`config.mk`:
```
export PLATFORM = ihp-sg13g2
export DESIGN_NAME = seg7_scan
export DESIGN_NICKNAME = d
export VERILOG_FILES = /design/src/rtl/seg7_scan.sv
export SDC_FILE = /design/constraint.sdc
export NUM_CORES = 1
export LEC_CHECK = 0
export BUFFER_PORTS_ARGS = -buffer_cell sg13g2_buf_2
export CAP_MARGIN = 20
export CORE_ASPECT_RATIO = 1.25
export CORE_MARGIN = 20
export CORE_UTILIZATION = 55
export CTS_CLUSTER_SIZE = 4
export DETAILED_ROUTE_END_ITERATION = 10
export GPL_ROUTABILITY_DRIVEN = 0
export MAX_ROUTING_LAYER = Metal4
export PLACE_DENSITY = 0.81
export SYNTH_ARGS = -nofsm -noshare
export SYNTH_HDL_FRONTEND = slang
export SYNTH_SLANG_ARGS = --single-unit
```
`constraint.sdc`:
```
create_clock -name clk -period 1.29 [get_ports clk]
set_input_delay 0.387 -clock clk [delete_from_list [all_inputs] [get_ports clk]]
set_output_delay 0.387 -clock clk [all_outputs]
set_load 0.005 [all_outputs]
```
`src/rtl/seg7_scan.sv`:
```
// Four-digit multiplexed 7-segment scanner: synchronizes the external scan tick,
// steps the digit index, and drives registered active-low anode/segment/dp outputs.
module seg7_scan #(
  parameter bit LZ_SUPPRESS = 1'b0
) (
  input  logic        clk,
  input  logic        reset,
  input  logic        tick_in,
  input  logic [15:0] value,
  input  logic [3:0]  dp_in,
  input  logic [3:0]  blank,
  output logic [3:0]  an,
  output logic [6:0]  seg,
  output logic        dp,
  output logic        frame_start
);

  logic        r_sync1;
  logic        r_sync2;
  logic        r_prev;
  logic [1:0]  r_idx;
  logic [15:0] r_val;
  logic [3:0]  r_dp;
  logic [3:0]  r_blank;
  logic        r_wrap;

  logic        w_step;
  logic        w_wrap;
  logic [3:0]  w_nib;
  logic        w_upper_zero;
  logic        w_blanked;
  logic [6:0]  w_seg;

  assign w_step = r_sync2 & ~r_prev;
  assign w_wrap = w_step & (r_idx == 2'd3);

  // Digit 0 is never zero-suppressed, so its leading-zero term stays low.
  always_comb begin
    w_nib        = r_val[3:0];
    w_upper_zero = 1'b0;
    case (r_idx)
      2'd0: begin
        w_nib        = r_val[3:0];
        w_upper_zero = 1'b0;
      end
      2'd1: begin
        w_nib        = r_val[7:4];
        w_upper_zero = (r_val[15:4] == 12'd0);
      end
      2'd2: begin
        w_nib        = r_val[11:8];
        w_upper_zero = (r_val[15:8] == 8'd0);
      end
      default: begin
        w_nib        = r_val[15:12];
        w_upper_zero = (r_val[15:12] == 4'd0);
      end
    endcase
  end

  assign w_blanked = r_blank[r_idx] | (LZ_SUPPRESS & w_upper_zero);

  always_comb begin
    w_seg = '1;
    case (w_nib)
      4'h0: w_seg = 7'b1000000;
      4'h1: w_seg = 7'b1111001;
      4'h2: w_seg = 7'b0100100;
      4'h3: w_seg = 7'b0110000;
      4'h4: w_seg = 7'b0011001;
      4'h5: w_seg = 7'b0010010;
      4'h6: w_seg = 7'b0000010;
      4'h7: w_seg = 7'b1111000;
      4'h8: w_seg = 7'b0000000;
      4'h9: w_seg = 7'b0010000;
      4'hA: w_seg = 7'b0001000;
      4'hB: w_seg = 7'b0000011;
      4'hC: w_seg = 7'b1000110;
      4'hD: w_seg = 7'b0100001;
      4'hE: w_seg = 7'b0000110;
      default: w_seg = 7'b0001110;
    endcase
  end

  // Outputs are computed from the pre-edge index/snapshot, so they trail idx by one clk;
  // r_wrap delays the wrap marker by the same amount to align frame_start with digit 0.
  always_ff @(posedge clk) begin
    if (reset) begin
      r_sync1     <= 1'b0;
      r_sync2     <= 1'b0;
      r_prev      <= 1'b0;
      r_idx       <= '0;
      r_val       <= '0;
      r_dp        <= '0;
      r_blank     <= '0;
      r_wrap      <= 1'b0;
      an          <= '1;
      seg         <= '1;
      dp          <= 1'b1;
      frame_start <= 1'b0;
    end else begin
      r_sync1 <= tick_in;
      r_sync2 <= r_sync1;
      r_prev  <= r_sync2;
      r_wrap  <= w_wrap;
      if (w_step) begin
        r_idx <= r_idx + 2'd1;
      end
      if (w_wrap) begin
        r_val   <= value;
        r_dp    <= dp_in;
        r_blank <= blank;
      end
      an          <= w_blanked ? 4'b1111 : ~(4'b0001 << r_idx);
      seg         <= w_blanked ? 7'b1111111 : w_seg;
      dp          <= w_blanked | ~r_dp[r_idx];
      frame_start <= r_wrap;
    end
  end

endmodule
```
==> impl_results.md, run 1 <==
- Result of the run: finished clean
- CTS Buf Count: 9
- CP Cell Sequence: mux4_1 -> nor2b_1 -> a21oi_1 -> o21ai_1
- Share of the synthesized area in the top cell type: 0.573
- Global-route Metal4 utilization: 0
- Most frequently used cell type in the post-synthesis netlist: dfrbpq_1
- Remaining routing DRC violations: 0
- Mux contribution to synthesized area: 0.0622
- Number of tapcells: 0
- Total number of vias: 1507
- Effective utilization at floorplan: 0.583
- Placed cell count: 284
- Floorplan die area: 0.0149 mm2
- Highest fanout seen on the critical path: 8
- Synth Warn #: 1
- Count of max-cap constraint violations: 0
- Tightest slew margin relative to the limit: 0.893
- Synthesized instance count: 195
- RSZ-0062 raised after global routing: no
- Root Buffer: buf_4
- Kind of critical path: reg2reg
- Non-Filler Instances: 301
- TritonCTS clock tree: built
- Remaining antenna violation count: 0
- Worst endpoint data arrival time: 1.23 ns
- Flip-flop cell with the highest count after synthesis: dfrbpq_1
- Switch share: 0.141
- Number of distinct standard cells referenced by the synthesized netlist: 27
- CP required: 1.38 ns
- Clk sink count: 43
- # rows: 23
- Critical path's slowest cell: mux4_1
- Fraction of power consumed by sequential logic: 0.731
- Maximum clock frequency: 882 MHz
- Period Utilization, post-route: 0.879
- Mean routed wirelength per cell: 18.5 um
- Horiz. Die Dim: 113 um
- Startpoint class of the critical path: register
- Internal power component: 0.00211 W
- Half-perimeter wire length after detailed placement: 4440 um
- Fillers: 302
- H-Tree Depth: 3
- Count of inserted antenna diode cells: 0
- Vias in the first global route: 1475
- Initial antenna violation count: 0
- All-layer global routing usage: 0.0761
- Number of max-fanout violations in the final report: 0
- Clock latency of the later-clocked register in the worst-skew pair: 0.23 ns
- CTS max path bufs: 2
- Switching Power: 0.000346 W
- Sequential share of the synthesized area: 0.573
- Placeable core area: 0.00630 mm2
- Largest area contributor in the netlist: dfrbpq_1
- Leading post-synthesis cells by cell area: dfrbpq_1, o21ai_1, mux4_1, inv_1, nand2_1
- VDD IR max: 0.00504 V
- GR Layer Usage Metal3: 0.0752
- Share of synthesized cell area in and, or, nand and nor gates: 0.136
- Clock period minus final worst setup slack: 1.13 ns
- Grt ovf: 0
- Most used standard cells in the synthesized netlist: dfrbpq_1, inv_1, o21ai_1
- First-pass GRT wire length: 8720 um
- Top delay family on crit path: multiplexers
- Pins over their slew limit: 0
- Worst clock skew: 0.00427 ns
- Actual slew at the worst max-slew pin: 0.268 ns
- Fraction of Metal2 tracks used by global routing: 0.153
- Classification of the worst-slack hold path: reg2reg
- Part of the total power dissipated in the clock network: 0.226
- Clock slew seen by the registers of the worst setup and hold paths: 0.04 ns
- Bufs and invs on worst path: 0
- Count of boundary I/O pins: 40
- Number of setup violations in the final report: 0
- Largest net degree at the start of global routing: 9
- Setup total negative slack: 0 ns
- Port Buffers: 39
- Pre-Repair DR Iteration Count: 4
- Post-Syn Area per Cell: 18.8 um2
- Slowest Stage Delay on Critical Path: 0.31 ns
- Dominant combinational cell family by area after synthesis: simple AND/OR/NAND/NOR gates
- Synthesized area: 0.00367 mm2
- Leakage power figure: 136 nW
- Final Hold Fails: 0
- Xor and xnor area share after synthesis: 0.0119
- Part of the power in combinational logic: 0.043
- Layer carrying the most global-route usage: Metal2
- Die height: 131 um
- Signed area change from the synthesized netlist to the final layout: 21.8%
- Layout cell share with drive strength beyond 1: 0.213
- Number of synthesized register bits: 43
- Overall routed net length: 5580 um
- Total number of nets in the final design: 325
- Via-to-Cell Ratio: 5.01
- Fraction of the mapped netlist area in compound gates: 0.115
- Type of destination of the critical path: register
- Total power density per cell area: 550 mW/mm2
- Iter 0 DRT Violations: 86
-- flip-flops by register name, summed over array words and instances, names as in the netlist, 2 cells and up --
register / count
r_dp: 4
r_val: 16
r_idx: 2
an: 4
r_blank: 4
seg: 7
-- power groups by stage --
stage	Clock (W)	Combinational (W)	Sequential, W
after global placement	0	0.000103	0.00182
after detailed placement	0	0.000103	0.00182
after CTS	0.000575	0.000104	0.00180
after global routing	0.000618	0.000116	0.00180
after floorplan	0	0.0000726	0.00182
final	0.000556	0.000105	0.00180
-- metrics by stage --
step | util | hold WS (ns) | power (W) | instance area (um2) | setup slack (ns)
6_report | 0.710 | 0.264 | 0.00246 | 4470 | 0.156
5_1_grt | 0.710 | 0.284 | 0.00253 | 4470 | 0.0625
4_1_cts | 0.706 | 0.266 | 0.00248 | 4450 | 0.00812
3_5_place_dp | 0.681 | 0.254 | 0.00192 | 4290 | 0.0227
3_3_place_gp | 0.681 | 0.252 | 0.00192 | 4290 | 0.0681
2_1_floorplan | - | 0.246 | 0.00189 | 3980 | 0.194
-- final timing paths --
path	cells past startpoint	slack [ns]	from	endpoint
worst max-delay path	4	0.16	r_idx[0]$_SDFFE_PP0P_	seg[1]$_SDFF_PP1_
worst min-delay path	1	0.26	r_sync1$_SDFF_PP0_	r_sync2$_SDFF_PP0_
worst max register to register	4	0.16	r_idx[0]$_SDFFE_PP0P_	seg[1]$_SDFF_PP1_
worst min register to register	1	0.26	r_sync1$_SDFF_PP0_	r_sync2$_SDFF_PP0_
-- cells in the final DEF, fill, tap and decap left out, drive strengths merged, types with 3 or more instances in the layout --
cell type	count
buf	70
tiehi	43
dfrbpq	43
inv	36
o21ai	31
nand2	29
nor2b	8
a21oi	6
mux4	5
a221oi	5
nor2	5
nand4	5
and2	3
-- cells by family after synthesis --
kind of cell / Yosys count
buf+inv: 42
flops: 43
mux: 7
compound gates: 43
xor+xnor: 3
simple gates: 56
other cells: 1
-- layer usage --
layer   wire (um)  part of all wire  vias up
Metal4        139             0.025        0
Metal5          0                 0        -
Metal3       2270              0.41       34
Metal1          -                 -      843
Metal2       3170              0.57      630
-- area by class of cell --
| class | instances | area (um2) | share of cell area |
|---|---|---|---|
| clock inverter | 5 | 27.2 | 0.00608 |
| inverter | 31 | 169 | 0.0377 |
| clock buffer | 9 | 131 | 0.0292 |
| sequential | 43 | 2110 | 0.471 |
| multi-input combinational | 109 | 1190 | 0.266 |
| tie | 43 | 312 | 0.0697 |
| timing repair buffer | 61 | 535 | 0.120 |
-- what timing repair did --
| action | CTS | global route |
|---|---|---|
| gates resized for setup | 0 | 1 |
| setup buffers | 0 | 3 |
| hold buffers | 0 | 0 |
| endpoints found under the setup margin | 0 | 29 |
(Power assumes the default switching activity.)
==> inputs of run 2 (changes only) <==
Settings changed: CORE_UTILIZATION 55 to 50, PLACE_DENSITY 0.81 to 0.74.
==> run 2 against run 1 <==
  * Sequential power about the same
  * Clock power is 1% higher
  * Hold slack worse by 0.0023 ns
  * Sequential share of layout area rose by 0.64 points
  * Critical endpoint is now seg[5]$_SDFF_PP1_
  * Largest power group unchanged
  * Highest routed layer unchanged
==> impl_results.md, run 2 (synthesis results as in run 1) <==
- Part of the power in combinational logic: 0.042
- All-layer global routing usage: 0.0751
- Horiz. Die Dim: 117 um
- VDD IR max: 0.00474 V
- Fraction of power consumed by sequential logic: 0.729
- Remaining antenna violation count: 0
- Kind of critical path: reg2reg
- Via-to-Cell Ratio: 5.03
- Half-perimeter wire length after detailed placement: 4300 um
- Die height: 136 um
- Clock slew seen by the registers of the worst setup and hold paths: 0.05 ns
- Total design power: 0.00247 W
- Post-detailed-placement cell area: 0.00425 mm2
- Port Buffers: 39
- Initial antenna violation count: 0
- Period Utilization, post-route: 0.906
- CP required: 1.40 ns
- Source of the worst hold timing path: r_wrap$_SDFF_PP0_
- R2R Setup Slk: 0.12 ns
- Highest fanout seen on the critical path: 8
- Commonest cells after routing, fill and taps aside: tiehi, dfrbpq_1, buf_2, inv_1, o21ai_1
- Number of setup violations in the final report: 0
- Part of the total power dissipated in the clock network: 0.229
- Switch share: 0.143
- Worst R2R Path Depth: 5
- RSZ-0062 raised after global routing: no
- Worst clock skew: 0.00331 ns
- Clk sink count: 43
- Root Buffer: buf_4
- R2R Path End: seg[5]$_SDFF_PP1_
- Fillers: 379
- Biggest regs: r_val: 16 flops, seg: 7 flops
- Clock period minus final worst setup slack: 1.17 ns
- Actual slew at the worst max-slew pin: 0.273 ns
- Type of destination of the critical path: register
- Pins over their slew limit: 0
- Startpoint class of the critical path: register
- Floorplan die area: 0.0158 mm2
- Final Hold Fails: 0
- Non-Filler Instances: 294
- Count of boundary I/O pins: 40
- Startpoint of the lowest-slack register-to-register path: r_idx[0]$_SDFFE_PP0P_
- Clock latency of the later-clocked register in the worst-skew pair: 0.23 ns
- Switching Power: 0.000352 W
- Worst endpoint data arrival time: 1.28 ns
- First-pass GRT wire length: 9020 um
- Effective utilization at floorplan: 0.531
- Number of tapcells: 0
- Vias in the first global route: 1542
- Internal power component: 0.00211 W
- Leakage power figure: 172 nW
- H-Tree Depth: 3
- Total number of nets in the final design: 318
- Signed area change from the synthesized netlist to the final layout: 20.1%
- Overall routed net length: 5530 um
- CTS max path bufs: 2
- Layout Utilization: 0.638
- Mean routed wirelength per cell: 18.8 um
- Setup total negative slack: 0 ns
- Pre-Repair DR Iteration Count: 4
- Count of max-cap constraint violations: 0
- Cts-stage hold buffer count: 0
- Result of the run: finished clean
- Classification of the worst-slack hold path: reg2reg
- Maximum clock frequency: 856 MHz
- Total non-filler cell area in the finished layout: 0.00441 mm2
- Number of max-fanout violations in the final report: 0
- Largest net degree at the start of global routing: 9
- TritonCTS clock tree: built
- Remaining routing DRC violations: 0
- Worst hold path depth: 1
- Tightest slew margin relative to the limit: 0.891
- # rows: 24
- Count of inserted antenna diode cells: 0
- CTS Buf Count: 9
- Number of flip-flops in the largest register: 16
- Total power density per cell area: 559 mW/mm2
- Total number of vias: 1480
- Most flop-heavy register: r_val
- Placeable core area: 0.00692 mm2
- Placed cell count: 280
- Most frequent standard cell in the layout excluding fill and tap cells: tiehi
- Hold worst-path end: frame_start$_SDFF_PP0_
- Grt ovf: 0
- Iter 0 DRT Violations: 69
- Layout cell share with drive strength beyond 1: 0.218
## run 2: cell count changes in the layout (fill, tap and decap cells not counted)
cell	change
buf_8	-1
buf_1	-7
buf_4	+1
## run 2: area by class of cell
class	count	area (um2)	area share
Tie cell	43	312	0.0707
Clock inverter	5	27.2	0.00617
Clock buffer	9	131	0.0296
Inverter	31	169	0.0382
Multi-Input combinational cell	109	1190	0.270
Sequential cell	43	2110	0.478
Timing Repair Buffer	54	475	0.108
## run 2: stage by stage
step | setup slack (ns) | hold WS (ns)
3_3_place_gp | 0.0874 | 0.249
5_1_grt | 0.0479 | 0.278
6_report | 0.122 | 0.262
4_1_cts | 0.0188 | 0.264
3_5_place_dp | 0.0245 | 0.252
2_1_floorplan | 0.194 | 0.246
## run 2: how the worst max path moves through the flow
stage,start,end
2_1_floorplan,reset,r_val[10]$_SDFFE_PP0P_
3_3_place_gp,r_idx[0]$_SDFFE_PP0P_,seg[5]$_SDFF_PP1_
3_5_place_dp,r_idx[0]$_SDFFE_PP0P_,seg[5]$_SDFF_PP1_
4_1_cts,r_idx[0]$_SDFFE_PP0P_,seg[5]$_SDFF_PP1_
5_1_grt,r_idx[1]$_SDFFE_PP0P_,r_blank[1]$_SDFFE_PP0P_
6_report,r_idx[0]$_SDFFE_PP0P_,seg[5]$_SDFF_PP1_
## run 2: layer usage
layer	wire, um	global-route usage	share of wire	vias to the layer above
Metal5	0	-	0	-
Metal4	119	0	0.022	0
Metal3	2290	0.0749	0.41	26
Metal2	3120	0.150	0.56	625
Metal1	-	-	-	829
## run 2: timing repair
| item | CTS | global route |
|---|---|---|
| setup buffers | 0 | 0 |
| endpoints found under the setup margin | 0 | 28 |
| resized for setup | 0 | 1 |
## run 2: worst max-delay path: stages, from the launching register on
cell      delay, ns
dfrbpq_2       0.28
mux4_1         0.32
buf_1          0.15
or2_1          0.13
a21oi_1        0.09
o21ai_1        0.07
## run 2: power groups by stage
| stage | Clock (W) | Combinational, W | Sequential (W) |
|---|---|---|---|
| after floorplan | 0 | 0.0000726 | 0.00182 |
| after global placement | 0 | 0.000103 | 0.00182 |
| after detailed placement | 0 | 0.000104 | 0.00182 |
| after CTS | 0.000587 | 0.000104 | 0.00180 |
| after global routing | 0.000640 | 0.000116 | 0.00180 |
| final | 0.000564 | 0.000104 | 0.00180 |
==> inputs of run 3 (changes only) <==
Clock period 1.29 ns to 1.3 ns, I/O delays scaled along.
==> run 3 against run 2 <==
  * Clock skew up 0.00053 ns
  * Utilization up 0.55 points
  * Clock-buffer cell count unchanged
  * Critical path depth unchanged
  * Total power down 0.84%
  * First-iteration DRC count down 29%
  * Non-clock buffer count up 4
  * Via count down 2.4%
  * Register-to-register slack better by 0.03 ns
  * Global-route usage up 0.10 points
==> impl_results.md, run 3 (synthesis results as in run 1) <==
- Result of the run: finished clean
- CTS Buf Count: 9
- Top delay family on crit path: compound AO/OA/AOI/OAI gates
- Total number of nets in the final design: 322
- # rows: 24
- Startpoint class of the critical path: register
- First-pass GRT wire length: 9200 um
- Tightest slew margin relative to the limit: 0.885
- Routed length on Metal4: 86 um
- Total design power: 0.00245 W
- Count of max-cap constraint violations: 0
- RSZ-0062 raised after global routing: no
- Actual slew at the worst max-slew pin: 0.287 ns
- Largest net degree at the start of global routing: 9
- Via-to-Cell Ratio: 4.85
- Worst clock skew: 0.00384 ns
- CP Cell Sequence: buf_4 -> mux2_2 -> a21o_1 -> a21oi_1 -> nand4_1
- Period Utilization, post-route: 0.883
- Count of boundary I/O pins: 40
- Type of destination of the critical path: register
- TritonCTS clock tree: built
- Overall routed net length: 5600 um
- Worst slack, placed: 0.0553 ns
- Count of inserted antenna diode cells: 0
- Clock latency of the later-clocked register in the worst-skew pair: 0.23 ns
- Effective utilization at floorplan: 0.531
- Register cell area after layout: 0.00211 mm2
- Pins over their slew limit: 0
- Remaining routing DRC violations: 0
- Bufs and invs on worst path: 1
- Placeable core area: 0.00692 mm2
- Layout cell share with drive strength beyond 1: 0.221
- Cts-stage hold buffer count: 0
- Setup total negative slack: 0 ns
- Total number of vias: 1445
- Maximum clock frequency: 871 MHz
- Clk sink count: 43
- Classification of the worst-slack hold path: reg2reg
- Total power density per cell area: 549 mW/mm2
- Root Buffer: buf_4
- Pre-Repair DR Iteration Count: 4
- CTS max path bufs: 2
- Number of flip-flops in the largest register: 16
- Metal2 wire length: 3220 um
- Most flop-heavy register: r_val
- Clock period minus final worst setup slack: 1.15 ns
- Remaining antenna violation count: 0
- Number of tapcells: 0
- Leakage power figure: 174 nW
- Fillers: 362
- Mean routed wirelength per cell: 18.8 um
- Biggest regs: r_val: 16 flops, seg: 7 flops
- Area used by multi-input combinational logic: 0.00119 mm2
- H-Tree Depth: 3
- Wire length on Metal3: 2300 um
- Worst endpoint data arrival time: 1.24 ns
- Floorplan die area: 0.0158 mm2
- Horiz. Die Dim: 117 um
- Final Hold Fails: 0
- Iter 0 DRT Violations: 49
- All-layer global routing usage: 0.0761
- Number of max-fanout violations in the final report: 0
- Layout Utilization: 0.643
- Signed area change from the synthesized netlist to the final layout: 21.2%
- CP required: 1.40 ns
- Commonest cells after routing, fill and taps aside: tiehi, buf_2, dfrbpq_1, inv_1, o21ai_1
- Grt ovf: 0
- Number of setup violations in the final report: 0
- Highest fanout seen on the critical path: 8
- Clock slew seen by the registers of the worst setup and hold paths: 0.04 ns
- Critical path's slowest cell: dfrbpq_2
- Slowest Stage Delay on Critical Path: 0.27 ns
- Vias in the first global route: 1570
- Port Buffers: 39
- Kind of critical path: reg2reg
- Half-perimeter wire length after detailed placement: 4390 um
- Final worst-path setup slack: 0.152 ns
- Initial antenna violation count: 0
- Die height: 136 um
- VDD IR max: 0.00404 V
==> run 3: changes by cell type in the layout (fill, tap and decap cells not counted) <==
| cell | change |
|---|---|
| buf_2 | +1 |
| buf_1 | +2 |
| buf_4 | +1 |
==> run 3: layout make-up <==
cell class,instances,share of cell area
Clock buffer,9,0.0293
Clock inverter,5,0.00611
Inverter,31,0.0379
Multi-Input combinational cell,109,0.268
Sequential cell,43,0.474
Tie cell,43,0.0701
Timing Repair Buffer,58,0.115
==> run 3: routing by layer <==
layer / up-vias / global-route usage / share of wire
Metal3: 13 / 0.0781 / 0.41
Metal2: 598 / 0.150 / 0.57
Metal1: 834 / - / -
Metal4: 0 / 0 / 0.015
Metal5: - / - / 0
==> run 3: where the power goes <==
part | internal [W] | switching (W) | total, W
Combinational | 0.0000559 | 0.0000485 | 0.000104
Sequential | 0.00178 | 0.00000712 | 0.00178
Clock | 0.000266 | 0.000291 | 0.000557
==> run 3: per-stage QoR <==
step	instances	hold WS (ns)	instance area, um2
after floorplan	237	0.246	3980
after global placement	282	0.250	4280
after detailed placement	282	0.255	4280
after CTS	296	0.268	4430
after global routing	298	0.280	4450
final	298	0.264	4450
==> run 3: path summary, 6_finish.rpt <==
check        slack [ns]                   from                  to  cells past startpoint
max                0.15  r_idx[0]$_SDFFE_PP0P_   seg[0]$_SDFF_PP1_                      5
min                0.26     r_sync1$_SDFF_PP0_  r_sync2$_SDFF_PP0_                      1
max reg2reg        0.15  r_idx[0]$_SDFFE_PP0P_   seg[0]$_SDFF_PP1_                      5
min reg2reg        0.26     r_sync1$_SDFF_PP0_  r_sync2$_SDFF_PP0_                      1
==> run 3: what timing repair did <==
action | in CTS | in global routing
setup buffers | 0 | 2
endpoints found under the setup margin | 0 | 17
gates resized for setup | 0 | 1
